### src/rtl/mips_bus_arbiter_if.sv
// Avalon-style memory bus bundle shared by the CPU masters and the RAM slave.
// The master modport is the side that issues transactions; the slave modport
// is the side that answers them.
interface mips_bus_arbiter_if;
  logic [31:0] address;
  logic        read;
  logic        write;
  logic [31:0] writedata;
  logic [3:0]  byteenable;
  logic        waitrequest;
  logic [31:0] readdata;

  modport master (
    output address, read, write, writedata, byteenable,
    input  waitrequest, readdata
  );

  modport slave (
    input  address, read, write, writedata, byteenable,
    output waitrequest, readdata
  );
endinterface

### src/rtl/mips_bus_arbiter.sv
// Two-master / one-slave arbiter for the CPU memory bus.
// m0 = instruction fetch, m1 = load/store. Arbitration in IDLE is zero-cycle
// (winner forwarded combinationally); the grant is then locked until the
// slave drops waitrequest, so each grant covers exactly one transaction.
// A stall watchdog raises a sticky timeout flag after WAIT_TIMEOUT
// consecutive stalled cycles on one transaction.
// Optional: define MIPS_BUS_ARB_ROUND_ROBIN_EN to break IDLE ties in favour
// of the master not served last (default: m1 always wins ties).
module mips_bus_arbiter #(
  parameter int unsigned WAIT_TIMEOUT = 16  // legal range 2..255
) (
  input  logic                     clk,
  input  logic                     reset,
  mips_bus_arbiter_if.slave        m0,
  mips_bus_arbiter_if.slave        m1,
  mips_bus_arbiter_if.master       s,
  output logic [1:0]               grant_o,
  output logic                     timeout_o
);

  typedef enum logic [1:0] {IDLE, BUSY_M0, BUSY_M1} state_e;
  typedef enum logic [1:0] {OWN_NONE = 2'b00, OWN_M0 = 2'b01, OWN_M1 = 2'b10} owner_e;

  localparam logic [7:0] TIMEOUT_CNT = 8'(WAIT_TIMEOUT);

  state_e      state_q, state_d;
  owner_e      owner;
  logic [7:0]  stall_q, stall_d;
  logic        timeout_q, timeout_d;
  logic        req0, req1;
  logic        tie_to_m0;

  assign req0 = m0.read | m0.write;
  assign req1 = m1.read | m1.write;

`ifdef MIPS_BUS_ARB_ROUND_ROBIN_EN
  // Remembers who completed last; a tie goes to the other master.
  logic last_m1_q, last_m1_d;
  assign tie_to_m0 = last_m1_q;
`else
  assign tie_to_m0 = 1'b0;
`endif

  // Current owner: locked in BUSY states, chosen by priority in IDLE.
  // Reset forces no owner so the slave sees no strobes during reset.
  always_comb begin
    // NOTE: every combinational output gets a default first so no path can
    // leave it unassigned and infer a latch.
    owner = OWN_NONE;
    if (!reset) begin
      unique case (state_q)
        IDLE: begin
          if (req1 && !(req0 && tie_to_m0)) owner = OWN_M1;
          else if (req0)                    owner = OWN_M0;
        end
        BUSY_M0: owner = OWN_M0;
        BUSY_M1: owner = OWN_M1;
        default: owner = OWN_NONE;
      endcase
    end
  end

  // Route the owner's request to the slave; everyone else is stalled.
  always_comb begin
    s.address     = '0;
    s.read        = 1'b0;
    s.write       = 1'b0;
    s.writedata   = '0;
    s.byteenable  = '0;
    m0.waitrequest = 1'b1;
    m1.waitrequest = 1'b1;
    unique case (owner)
      OWN_M0: begin
        s.address      = m0.address;
        s.read         = m0.read;
        s.write        = m0.write;
        s.writedata    = m0.writedata;
        s.byteenable   = m0.byteenable;
        m0.waitrequest = s.waitrequest;
      end
      OWN_M1: begin
        s.address      = m1.address;
        s.read         = m1.read;
        s.write        = m1.write;
        s.writedata    = m1.writedata;
        s.byteenable   = m1.byteenable;
        m1.waitrequest = s.waitrequest;
      end
      default: ;
    endcase
  end

  // Read data is broadcast; only the owner treats it as meaningful.
  assign m0.readdata = s.readdata;
  assign m1.readdata = s.readdata;

  // Next state: lock on a stall, release on completion, count stall cycles.
  always_comb begin
    state_d   = state_q;
    stall_d   = stall_q;
    timeout_d = timeout_q;
`ifdef MIPS_BUS_ARB_ROUND_ROBIN_EN
    last_m1_d = last_m1_q;
`endif
    if (owner != OWN_NONE) begin
      if (s.waitrequest) begin
        state_d = (owner == OWN_M1) ? BUSY_M1 : BUSY_M0;
        if (stall_q != 8'hFF) stall_d = stall_q + 8'd1;
        if (stall_d >= TIMEOUT_CNT) timeout_d = 1'b1;
      end else begin
        state_d = IDLE;
        stall_d = 8'd0;
`ifdef MIPS_BUS_ARB_ROUND_ROBIN_EN
        last_m1_d = (owner == OWN_M1);
`endif
      end
    end
  end

  // State, watchdog and last-owner registers with synchronous reset.
  always_ff @(posedge clk) begin
    // NOTE: sequential state uses non-blocking assignments so every register
    // samples pre-edge values regardless of statement order.
    if (reset) begin
      state_q   <= IDLE;
      stall_q   <= 8'd0;
      timeout_q <= 1'b0;
`ifdef MIPS_BUS_ARB_ROUND_ROBIN_EN
      last_m1_q <= 1'b1;
`endif
    end else begin
      state_q   <= state_d;
      stall_q   <= stall_d;
      timeout_q <= timeout_d;
`ifdef MIPS_BUS_ARB_ROUND_ROBIN_EN
      last_m1_q <= last_m1_d;
`endif
    end
  end

  assign grant_o   = owner;
  assign timeout_o = timeout_q;

endmodule

### src/flat_wrapper.sv
// flat-port wrapper written by rule: the top's interface ports become plain ports
module mips_bus_arbiter_flat 
#(
  parameter int unsigned WAIT_TIMEOUT = 16                       
)
  (clk, reset, grant_o, timeout_o, m0_address, m0_read, m0_write, m0_writedata, m0_byteenable, m0_waitrequest, m0_readdata, m1_address, m1_read, m1_write, m1_writedata, m1_byteenable, m1_waitrequest, m1_readdata, s_address, s_read, s_write, s_writedata, s_byteenable, s_waitrequest, s_readdata);
  mips_bus_arbiter_if m0_i ();
  mips_bus_arbiter_if m1_i ();
  mips_bus_arbiter_if s_i ();
  input  logic clk;
  input  logic reset;
  output logic [1:0] grant_o;
  output logic timeout_o;
  input wire logic [$bits(m0_i.address)-1:0] m0_address;
  input wire logic [$bits(m0_i.read)-1:0] m0_read;
  input wire logic [$bits(m0_i.write)-1:0] m0_write;
  input wire logic [$bits(m0_i.writedata)-1:0] m0_writedata;
  input wire logic [$bits(m0_i.byteenable)-1:0] m0_byteenable;
  output wire logic [$bits(m0_i.waitrequest)-1:0] m0_waitrequest;
  output wire logic [$bits(m0_i.readdata)-1:0] m0_readdata;
  input wire logic [$bits(m1_i.address)-1:0] m1_address;
  input wire logic [$bits(m1_i.read)-1:0] m1_read;
  input wire logic [$bits(m1_i.write)-1:0] m1_write;
  input wire logic [$bits(m1_i.writedata)-1:0] m1_writedata;
  input wire logic [$bits(m1_i.byteenable)-1:0] m1_byteenable;
  output wire logic [$bits(m1_i.waitrequest)-1:0] m1_waitrequest;
  output wire logic [$bits(m1_i.readdata)-1:0] m1_readdata;
  output wire logic [$bits(s_i.address)-1:0] s_address;
  output wire logic [$bits(s_i.read)-1:0] s_read;
  output wire logic [$bits(s_i.write)-1:0] s_write;
  output wire logic [$bits(s_i.writedata)-1:0] s_writedata;
  output wire logic [$bits(s_i.byteenable)-1:0] s_byteenable;
  input wire logic [$bits(s_i.waitrequest)-1:0] s_waitrequest;
  input wire logic [$bits(s_i.readdata)-1:0] s_readdata;
  assign m0_i.address = m0_address;
  assign m0_i.read = m0_read;
  assign m0_i.write = m0_write;
  assign m0_i.writedata = m0_writedata;
  assign m0_i.byteenable = m0_byteenable;
  assign m0_waitrequest = m0_i.waitrequest;
  assign m0_readdata = m0_i.readdata;
  assign m1_i.address = m1_address;
  assign m1_i.read = m1_read;
  assign m1_i.write = m1_write;
  assign m1_i.writedata = m1_writedata;
  assign m1_i.byteenable = m1_byteenable;
  assign m1_waitrequest = m1_i.waitrequest;
  assign m1_readdata = m1_i.readdata;
  assign s_address = s_i.address;
  assign s_read = s_i.read;
  assign s_write = s_i.write;
  assign s_writedata = s_i.writedata;
  assign s_byteenable = s_i.byteenable;
  assign s_i.waitrequest = s_waitrequest;
  assign s_i.readdata = s_readdata;
  mips_bus_arbiter #(.WAIT_TIMEOUT(WAIT_TIMEOUT)) u_core (.clk(clk), .reset(reset), .m0(m0_i), .m1(m1_i), .s(s_i), .grant_o(grant_o), .timeout_o(timeout_o));
endmodule
### config.mk
export PLATFORM = asap7
export DESIGN_NAME = mips_bus_arbiter_flat
export DESIGN_NICKNAME = d
export VERILOG_FILES = /design/src/rtl/mips_bus_arbiter_if.sv /design/src/rtl/mips_bus_arbiter.sv /design/src/flat_wrapper.sv
export SDC_FILE = /design/constraint.sdc
export NUM_CORES = 1
export LEC_CHECK = 0
export CAP_MARGIN = 10
export CORE_ASPECT_RATIO = 0.75
export CORE_MARGIN = 2.5
export CORE_UTILIZATION = 59
export CORNER = TC
export CTS_BUF_LIST = BUFx4_ASAP7_75t_R BUFx8_ASAP7_75t_R
export CTS_CLUSTER_DIAMETER = 5
export DETAILED_ROUTE_END_ITERATION = 10
export DONT_BUFFER_PORTS = 1
export PLACE_DENSITY = 0.78
export SLEW_MARGIN = 30
export SYNTH_ARGS = -nofsm -noshare
export SYNTH_HDL_FRONTEND = slang
export SYNTH_SLANG_ARGS = --single-unit
export TNS_END_PERCENT = 30
### constraint.sdc
# times in ps, capacitances in fF
create_clock -name clk -period 250 [get_ports clk]
set_clock_uncertainty 20 [all_clocks]
set_input_delay 50 -clock clk [delete_from_list [all_inputs] [get_ports clk]]
set_output_delay 50 -clock clk [all_outputs]
set_load 5 [all_outputs]
==> out/results.tsv, run 1 <==
stage	metric	value	unit
run_status	status	finished, violations left	
run_status	violations	setup timing	
floorplan	dieArea	137.1	µm²
layout	fin_area	25.02	µm²
setup_path	r2r_slack	8	ps
clock_network	cts_tree	built	
clock_network	cts_sinks	11	
global_route	grt_pass1_vias	2115	
floorplan	die_width	12.71	µm
place	gp_congestion	0.5928	
floorplan	ios	314	
detailed_routing	num_vias	2201	
layout	drive_gt1_share	65.14	%
clock_network	htreeDepth	1	
synthesis	syn_area_per_cell	0.1150	µm²
setup_path	cp-startpoint	u_core.state_q[0]$_SDFFE_PP0P_	
global_route	grt_max_degree	36	
detailed_routing	viasPerCell	10.24	
detailed_routing	wl_per_cell	5.977	µm
place	dp_hpwl	1.156	mm
setup_path	r2r-start	u_core.state_q[1]$_SDFFE_PP0P_	
setup_path	cp_data_arrival_time	251	ps
floorplan	core	41.41	µm²
clock_network	clk_latency	48	ps
setup_path	setup.worst_path.end	s_address[5]	
synthesis	synthTopCellsByArea	AO22x2 38%, BUFx2 22%, DFFHQNx1 12%	
detailed_routing	drc	0	
clock_network	clk_pin_slew	16	ps
layout	final_util	60.42	%
global_route	grt-ovfl-total	0	
power	p_per_area	9136	nW/µm²
job	drv_cap	0	
setup_path	r2r_cells	5	
synthesis	synthFlopType	DFFHQNx1	
setup_path	r2r_end	u_core.stall_q[7]$_SDFFE_PP0P_	
synthesis	syn_inst	229	
detailed_routing	drt_iter0_drc	53	
timing	max_freq	3.116	GHz
place	postPlaceCellArea	23.40	µm²
place	port_buffers	0	
clock_network	clock_tree.root_cell	BUFx4	
power	total_power	228.6	µW
layout	instances_no_fill	215	
timing	worst_pin_slew	55.16	ps
power	leakagePower	22.66	nW
layout	area_growth	-4.982	%
hold_path	hp-class	input port to flip-flop	
detailed_routing	ant_nets	0	
setup_path	critPathLaunchType	flip-flop	
global_route	grt_pass1_wl	1.647	mm
floorplan	initial_utilization	63.59	%
layout	n_fill_cell	179	
synthesis	synth.distinct_cells	30	
detailed_routing	wl	1.285	mm
place	pre_cts_ws	-22.07	ps
layout	fin_nets	351	
synthesis	synthArstFlopShare	0	%
synthesis	ys_warn_count	1	
timing	setup_violations	74	
synthesis	syn-cell-area	26.33	µm²
clock_network	cts_made_buffers	3	
synthesis	synth.most_common_cell	BUFx2	
place	dp_cells	207	
power	vdd_drop_max	3.684	mV
timing	slew_violations	0	
timing	hold_violations	0	
timing	post-route-period-util	128.4	%
synthesis	synth_seq_area_share	12.18	%
synthesis	ys_ff_latch	11	
global_route	track_usage	10.29	%
setup_path	critPathKind	flip-flop to output pin	
setup_path	path_max_fanout	34	
timing	final.setup.worst_slack	-70.91	ps
setup_path	cp-end-kind	output pin	
clock_network	clockBufferDepth	2	
detailed_routing	first_pass_iters	3	
timing	slew_headroom	82.76	%
timing	min_period	320.9	ps
synthesis	synthTopCellsByCount	79 x BUFx2, 68 x AO22x2, 11 x DFFHQNx1	
floorplan	fp-row-count	20	
floorplan	die-height	10.79	µm
synthesis	syn_nets	404	
timing	grt_setup_unrepaired	yes	
setup_path	critPathRequiredTime	180	ps
synthesis	synth_area_leader_cell	AO22x2	
synthesis	synth_top_area_share	37.65	%
layout	antenna_cells	0	
## per-stage QoR
stage	TNS [ps]	hold WS, ps
2_1_floorplan	-1424	31.94
3_3_place_gp	-1038	27.67
3_5_place_dp	-1370	27.61
4_1_cts	-4895	0.3891
5_1_grt	-5464	1.428
6_report	-4887	1.311
## sequential cells by signal (all words and copies together) (netlist names)
name              count
u_core.stall_q        8
u_core.state_q        2
u_core.timeout_o      1
## per-layer routing
| layer | up-vias | global-route usage, % | wire length (µm) |
|---|---|---|---|
| M1 | 692 | - | - |
| M2 | 969 | 12.74 | 278 |
| M3 | 308 | 15.36 | 400 |
| M4 | 221 | 13.22 | 327 |
| M5 | 9 | 11.76 | 277 |
| M6 | 2 | 0.04318 | 0 |
| M7 | - | 0 | 0 |
## cell usage in the layout, fill, tap and decap left out, types with 2 or more instances in the layout
cell and n:
AND2x4 3, AND3x1 3, AO21x1 5, AO22x2 68, AO32x1 3, AOI221x1 5
BUFx12f 4, BUFx2 3, BUFx3 14, BUFx4 4, BUFx6f 4, DFFHQNx1 11
INVx1 9, NAND2x1 2, NOR2x1 7, OA21x2 2, OAI21x1 3, OR2x2 2
OR3x1 5, OR4x1 3
## power by group
group	internal, mW	total (mW)	leakage, nW	switching (mW)
clock network	0.0286	0.0468	0.477	0.0183
logic	0.0440	0.127	19.8	0.0829
registers	0.0537	0.0548	2.43	0.00106
## cell families (layout without fill, tap and decap cells)
logic type	Yosys count	in the layout	share of synthesized area [%]
AND/OR/NAND/NOR	34	34	12.62
flip-flops	11	11	12.18
buffers and inverters	93	39	25.36
AO/OA/AOI/OAI	91	91	49.83
## worst max-delay path, cell delays in order (launching register included)
cell and delay [ps]:
DFFHQNx1 55, INVx1 15, AO21x1 28, AND3x4 31, BUFx12f 23, AO22x2 42
## how the worst min path moves through the flow
stage	startpoint	end	cells past startpoint
2_1_floorplan	u_core.timeout_o$_SDFFE_PP0P_	u_core.timeout_o$_SDFFE_PP0P_	1
3_3_place_gp	reset	u_core.timeout_o$_SDFFE_PP0P_	1
3_5_place_dp	reset	u_core.timeout_o$_SDFFE_PP0P_	1
4_1_cts	s_waitrequest	u_core.stall_q[2]$_SDFFE_PP0P_	2
5_1_grt	s_waitrequest	u_core.stall_q[2]$_SDFFE_PP0P_	2
6_report	s_waitrequest	u_core.stall_q[2]$_SDFFE_PP0P_	2
## timing repair
action                     CTS  global route
resized for setup           10             6
pin swaps                   21            36
setup endpoints to repair   74            76
hold endpoints to repair     7             0
setup buffers                0             1
hold buffers                 3             0
## area by class of cell
cell class,instances,area [µm²],area share (%)
timing repair buffer,25,3.076,12.30
multi-input combinational,125,16.69,66.72
sequential,11,3.208,12.82
inverter,10,0.4666,1.865
tap,40,1.166,4.662
clock buffer,4,0.4082,1.632
(Power assumes the default switching activity.)
==> run 2: changes to the inputs <==
--- a/config.mk
+++ b/config.mk
@@ -14,6 +14,7 @@
 export CTS_CLUSTER_DIAMETER = 5
 export DETAILED_ROUTE_END_ITERATION = 10
 export DONT_BUFFER_PORTS = 1
+export GPL_TIMING_DRIVEN = 0
 export PLACE_DENSITY = 0.78
 export SLEW_MARGIN = 30
 export SYNTH_ARGS = -nofsm -noshare
==> run 2 against run 1 <==
Effect of this change: the flow still finishes with violations (setup timing); die area unchanged; setup slack worse by 2.1 ps; clock power down 2%; first-iteration DRC count down 7.5%; worst hold slack better by 19 ps; combinational power up 39%; largest cell class unchanged.
==> out/results.tsv, run 2 (synthesis results as in run 1) <==
stage	metric	value	unit
setup_path	critPathLaunchType	flip-flop	
clock_network	clock_tree.root_cell	BUFx4	
layout	final_cell_mix	68 x AO22x2, 66 x BUFx2, 12 x BUFx6f, 11 x DFFHQNx1, 9 x INVx1	
clock_network	cts_made_buffers	3	
global_route	track_usage	12.89	%
global_route	grt-busiest-layer	M4	
timing	min_period	323.0	ps
clock_network	clk_latency	48	ps
global_route	grt_pass1_wl	2.046	mm
run_status	violations	setup timing	
global_route	grt_pass1_vias	2486	
clock_network	cts_tree	built	
hold_path	worst_hold_path.num_cells	3	
layout	top_register	u_core.stall_q	
setup_path	crit_path_max_incr_delay	56	ps
setup_path	critPathKind	flip-flop to output pin	
timing	final.setup.worst_slack	-72.99	ps
global_route	use_m3	16.79	%
layout	fin_nets	414	
floorplan	dieArea	137.1	µm²
timing	post-route-period-util	129.2	%
floorplan	fp-row-count	20	
floorplan	die_width	12.71	µm
hold_path	worstHoldStart	s_waitrequest	
detailed_routing	num_vias	2567	
setup_path	crit_chain	INVx1 > AO21x2 > AND3x4 > BUFx6f > AO22x2	
place	gp_congestion	0.6046	
clock_network	htreeDepth	1	
setup_path	r2r_end	u_core.stall_q[7]$_SDFFE_PP0P_	
setup_path	path_max_fanout	10	
power	p_per_area	9343	nW/µm²
layout	mostFrequentLayoutCell	AO22x2	
timing	worst_pin_slew	82.50	ps
setup_path	r2r-start	u_core.stall_q[0]$_SDFFE_PP0P_	
clock_network	clockBufferDepth	2	
setup_path	path_delay_family	compound AO/OA/AOI/OAI gates	
detailed_routing	wl_per_cell	5.777	µm
job	drv_cap	0	
timing	slew_violations	0	
place	dp_cells	269	
timing	max_freq	3.096	GHz
floorplan	die-height	10.79	µm
global_route	grt_use_m2	15.50	%
layout	fin_area	29.76	µm²
layout	antenna_cells	0	
global_route	grt-ovfl-total	0	
power	leakagePower	27.30	nW
detailed_routing	viasPerCell	9.234	
floorplan	core	41.41	µm²
detailed_routing	drt_iter0_drc	49	
floorplan	initial_utilization	63.59	%
layout	instances_no_fill	278	
hold_path	hp-class	input port to flip-flop	
power	vdd_drop_max	2.598	mV
detailed_routing	first_pass_iters	4	
timing	slew_headroom	74.22	%
hold_path	worstHoldEndpoint	u_core.stall_q[4]$_SDFFE_PP0P_	
timing	hold_violations	0	
layout	area_growth	13.01	%
place	postPlaceCellArea	27.69	µm²
clock_network	cts_sinks	11	
run_status	status	finished, violations left	
setup_path	cp_data_arrival_time	253	ps
setup_path	r2r_cells	4	
timing	setup_violations	74	
timing	grt_setup_unrepaired	yes	
global_route	m4_usage	22.12	%
place	port_buffers	0	
layout	largest_register_ffs	8	
setup_path	critPathRequiredTime	180	ps
detailed_routing	wl	1.606	mm
layout	drive_gt1_share	74.37	%
setup_path	critical-path-slowest-cell	DFFHQNx1	
detailed_routing	drc	0	
setup_path	cp-end-kind	output pin	
setup_path	r2r_slack	5	ps
clock_network	hold_buffers	0	
place	dp_hpwl	1.468	mm
detailed_routing	ant_nets	0	
floorplan	ios	314	
setup_path	cp-startpoint	u_core.state_q[0]$_SDFFE_PP0P_	
setup_path	path_buf_inv	2	
timing	hold_slack	20.02	ps
global_route	grt_max_degree	11	
clock_network	clk_pin_slew	16	ps
[run 2: cell types whose count changed in the layout (fill, tap and decap cells not counted), sizes merged]
cell  before  now
BUF       29   91
AND3       4    5
[run 2: worst max path at each step]
| stage | cells after the start | end | slack, ps |
|---|---|---|---|
| floorplan | 5 | s_address[10] | -22 |
| global placement | 5 | s_writedata[0] | -38 |
| detailed placement | 5 | s_writedata[0] | -40 |
| CTS | 5 | s_address[0] | -75 |
| global route | 5 | s_writedata[16] | -78 |
| finish | 5 | s_writedata[19] | -73 |
[run 2: cell type report]
cell class	instances	area, µm²
Multi-Input combinational cell	126	16.84
Fill cell	196	11.65
Buffer	83	7.232
Sequential cell	11	3.208
Tap cell	40	1.166
Inverter	10	0.4666
Timing Repair Buffer	4	0.4374
Clock buffer	4	0.4082
[run 2: report_power, final]
part	leakage, nW	internal (mW)	total, mW	switching (mW)
Clock	0.477	0.0285	0.0459	0.0174
Sequential	2.43	0.0538	0.0552	0.00137
Combinational	24.4	0.0572	0.177	0.120
Total	27.3	0.140	0.278	0.138
[run 2: layer usage]
layer | vias to the layer above | routed length (µm)
M5 | 8 | 298
M1 | 820 | -
M7 | - | 0
M4 | 157 | 521
M2 | 1139 | 327
M6 | 0 | 0
M3 | 443 | 458
[run 2: repair_timing]
item / 4_1_cts / 5_1_grt
setup endpoints to repair: 74 / 74
setup buffers: 2 / 0
cloned: 3 / 0
pin swaps: 17 / 24
gates resized for setup: 22 / 16
[run 2: stage by stage]
| step | util (%) | setup slack [ps] | TNS (ps) | power [mW] |
|---|---|---|---|---|
| floorplan | - | -22.07 | -1424 | 0.2104 |
| global placement | 66.87 | -38.06 | -2480 | 0.2257 |
| detailed placement | 66.87 | -39.94 | -2550 | 0.2262 |
| CTS | 70.77 | -74.87 | -5168 | 0.2764 |
| global route | 71.87 | -77.54 | -5412 | 0.2858 |
| finish | 71.87 | -72.99 | -5076 | 0.2780 |
[run 2: worst register-to-register path, stage delays in order, from the launching register on]
cell	delay [ps]
DFFHQNx1	70
OR5x1	51
BUFx6f	24
OR5x1	50
AOI221x1	17
==> run 3: changes to the inputs <==
--- a/config.mk
+++ b/config.mk
@@ -8,14 +8,14 @@
 export CAP_MARGIN = 10
 export CORE_ASPECT_RATIO = 0.75
 export CORE_MARGIN = 2.5
-export CORE_UTILIZATION = 59
+export CORE_UTILIZATION = 35
 export CORNER = TC
 export CTS_BUF_LIST = BUFx4_ASAP7_75t_R BUFx8_ASAP7_75t_R
 export CTS_CLUSTER_DIAMETER = 5
 export DETAILED_ROUTE_END_ITERATION = 10
 export DONT_BUFFER_PORTS = 1
 export GPL_TIMING_DRIVEN = 0
-export PLACE_DENSITY = 0.78
+export PLACE_DENSITY = 0.49
 export SLEW_MARGIN = 30
 export SYNTH_ARGS = -nofsm -noshare
 export SYNTH_HDL_FRONTEND = slang
==> constraint.sdc (replaced) <==
# times in ps, capacitances in fF
create_clock -name clk -period 390 [get_ports clk]
set_clock_uncertainty 20 [all_clocks]
set_input_delay 78 -clock clk [delete_from_list [all_inputs] [get_ports clk]]
set_output_delay 78 -clock clk [all_outputs]
set_load 5 [all_outputs]
==> run 3 against run 2 <==
Effect of this change: critical endpoint is now s_byteenable[0]; global-route usage decreased by 4.1 points; cell count rose by 3.6%; the flow now finishes without violations; power decreased by 39%; register-to-register slack better by 140 ps; cell area is 4.6% lower; setup slack improved by 96 ps.
==> out/results.tsv, run 3 (synthesis results as in run 1) <==
stage	metric	value	unit
run_status	status	finished, final reports clean	
floorplan	dieArea	187.9	µm²
layout	final_cell_mix	79 x BUFx2, 68 x AO22x2, 11 x DFFHQNx1, 9 x INVx1, 7 x NOR2x1	
timing	grt_setup_unrepaired	no	
floorplan	die-height	12.51	µm
power	combPwrFrac	62.0	%
clock_network	htreeDepth	1	
power	leakagePower	23.48	nW
timing	setup_violations	0	
layout	drive_gt1_share	73.08	%
floorplan	initial_utilization	36.35	%
layout	top_register	u_core.stall_q	
layout	regArea	3.208	µm²
clock_network	clock_tree.root_cell	BUFx4	
global_route	grt-ovfl-total	0	
detailed_routing	first_pass_iters	3	
place	dp_cells	283	
timing	worst_pin_slew	75.12	ps
place	gp_congestion	0.6081	
timing	slew_headroom	76.52	%
detailed_routing	num_vias	2434	
layout	n_fill_cell	359	
job	drv_cap	0	
global_route	grt_pass1_wl	1.934	mm
setup_path	r2r-start	u_core.stall_q[0]$_SDFFE_PP0P_	
global_route	grt_max_degree	11	
setup_path	path_max_fanout	10	
layout	largest_register_ffs	8	
place	dp_hpwl	1.395	mm
power	p_per_area	6011	nW/µm²
timing	post-route-period-util	94.22	%
detailed_routing	ant_nets	0	
floorplan	core	72.43	µm²
setup_path	r2r_end	u_core.stall_q[7]$_SDFFE_PP0P_	
power	p_seq_share	20.7	%
setup_path	r2r_slack	146	ps
detailed_routing	drc	0	
power	switching_power	86.07	µW
detailed_routing	viasPerCell	8.451	
clock_network	clk_latency	48	ps
hold_path	worst_hold_path.num_cells	1	
layout	instances_no_fill	288	
clock_network	clk_pin_slew	16	ps
timing	slew_violations	0	
detailed_routing	wl	1.506	mm
setup_path	r2r_cells	4	
floorplan	die_width	15.02	µm
global_route	grt_pass1_vias	2550	
hold_path	hp-class	flip-flop to flip-flop	
floorplan	ios	314	
setup_path	critical-path-slowest-cell	DFFHQNx1	
layout	antenna_cells	0	
setup_path	path_buf_inv	2	
layout	area_growth	7.864	%
place	port_buffers	0	
power	netSwitchingFraction	50.41	%
setup_path	crit_path_max_incr_delay	58	ps
layout	mostFrequentLayoutCell	BUFx2	
global_route	track_usage	8.742	%
clock_network	cts_made_buffers	3	
detailed_routing	wl_per_cell	5.229	µm
setup_path	cp_data_arrival_time	269	ps
hold_path	worstHoldStart	u_core.timeout_o$_SDFFE_PP0P_	
setup_path	path_delay_family	compound AO/OA/AOI/OAI gates	
power	power_frac_clock	17.3	%
detailed_routing	drt_iter0_drc	54	
setup_path	critPathKind	flip-flop to output pin	
setup_path	cp-end-kind	output pin	
power	vdd_drop_max	1.218	mV
setup_path	critPathRequiredTime	292	ps
layout	fin_nets	410	
setup_path	critPathLaunchType	flip-flop	
clock_network	cts_sinks	11	
layout	multiInputGateArea	16.45	µm²
setup_path	crit_chain	INVx1 > AO21x1 > AND3x4 > BUFx3 > AO22x2	
power	internal_power	84.65	µW
clock_network	cts_tree	built	
timing	min_period	367.5	ps
hold_path	worstHoldEndpoint	u_core.timeout_o$_SDFFE_PP0P_	
timing	hold_violations	0	
floorplan	fp-row-count	27	
clock_network	cts_resized	0	
timing	max_freq	2.721	GHz
clock_network	clockBufferDepth	2	
timing	setup-tns-final	0	ps
[run 3: layer usage]
metal / global-route usage, % / wire [µm] / vias up
M7: 0 / 0 / -
M6: 0 / 0 / 0
M5: 7.637 / 284 / 0
M4: 15.40 / 478 / 158
M3: 11.22 / 401 / 395
M2: 11.02 / 342 / 1071
M1: - / - / 810
[run 3: repair_timing]
action,CTS,global route
hold buffers,0,0
setup endpoints to repair,0,37
setup buffers,0,1
[run 3: power groups by stage]
stage | combinational (mW) | clock (mW) | sequential, mW
after floorplan | 0.0978 | 0 | 0.0364
after global placement | 0.107 | 0 | 0.0365
after detailed placement | 0.107 | 0 | 0.0365
after CTS | 0.107 | 0.0305 | 0.0353
after global routing | 0.110 | 0.0314 | 0.0353
final | 0.106 | 0.0296 | 0.0353
[run 3: final cells by class]
| type | count | area share, % |
|---|---|---|
| Clock buffer | 4 | 1.437 |
| Buffer | 83 | 21.92 |
| Inverter | 10 | 1.591 |
| Multi-Input combinational cell | 125 | 57.91 |
| Timing Repair Buffer | 1 | 0.3080 |
| Sequential cell | 11 | 11.29 |
| Tap cell | 54 | 5.544 |
[run 3: worst max-delay path by stage]
stage	end	slack, ps	start	cells past startpoint
2_1_floorplan	s_byteenable[0]	57	reset	5
3_3_place_gp	s_byteenable[0]	34	reset	5
3_5_place_dp	s_byteenable[0]	33	reset	5
4_1_cts	s_byteenable[0]	9	u_core.state_q[0]$_SDFFE_PP0P_	5
5_1_grt	s_byteenable[0]	10	u_core.state_q[0]$_SDFFE_PP0P_	5
6_report	s_byteenable[0]	23	u_core.state_q[0]$_SDFFE_PP0P_	5
[run 3: worst register-to-register path: cells and delay by family (launching register included)]
kind	cells	stage delay, ps
AO/OA/AOI/OAI	1	16
buffers and inverters	1	24
AND/OR/NAND/NOR	2	101
flip-flops	1	70
[run 3: per-stage QoR]
step                setup WS (ps)  total power [mW]  instance area (µm²)  util [%]  hold slack, ps
floorplan                   56.66            0.1342                26.33         -           31.94
global placement            33.69            0.1436                27.91     38.53           34.01
detailed placement          33.12            0.1434                27.91     38.53           34.65
CTS                         8.589            0.1728                28.31     39.09           34.78
global route                10.18            0.1764                28.40     39.21           37.38
finish                      22.53            0.1707                28.40     39.21           34.19
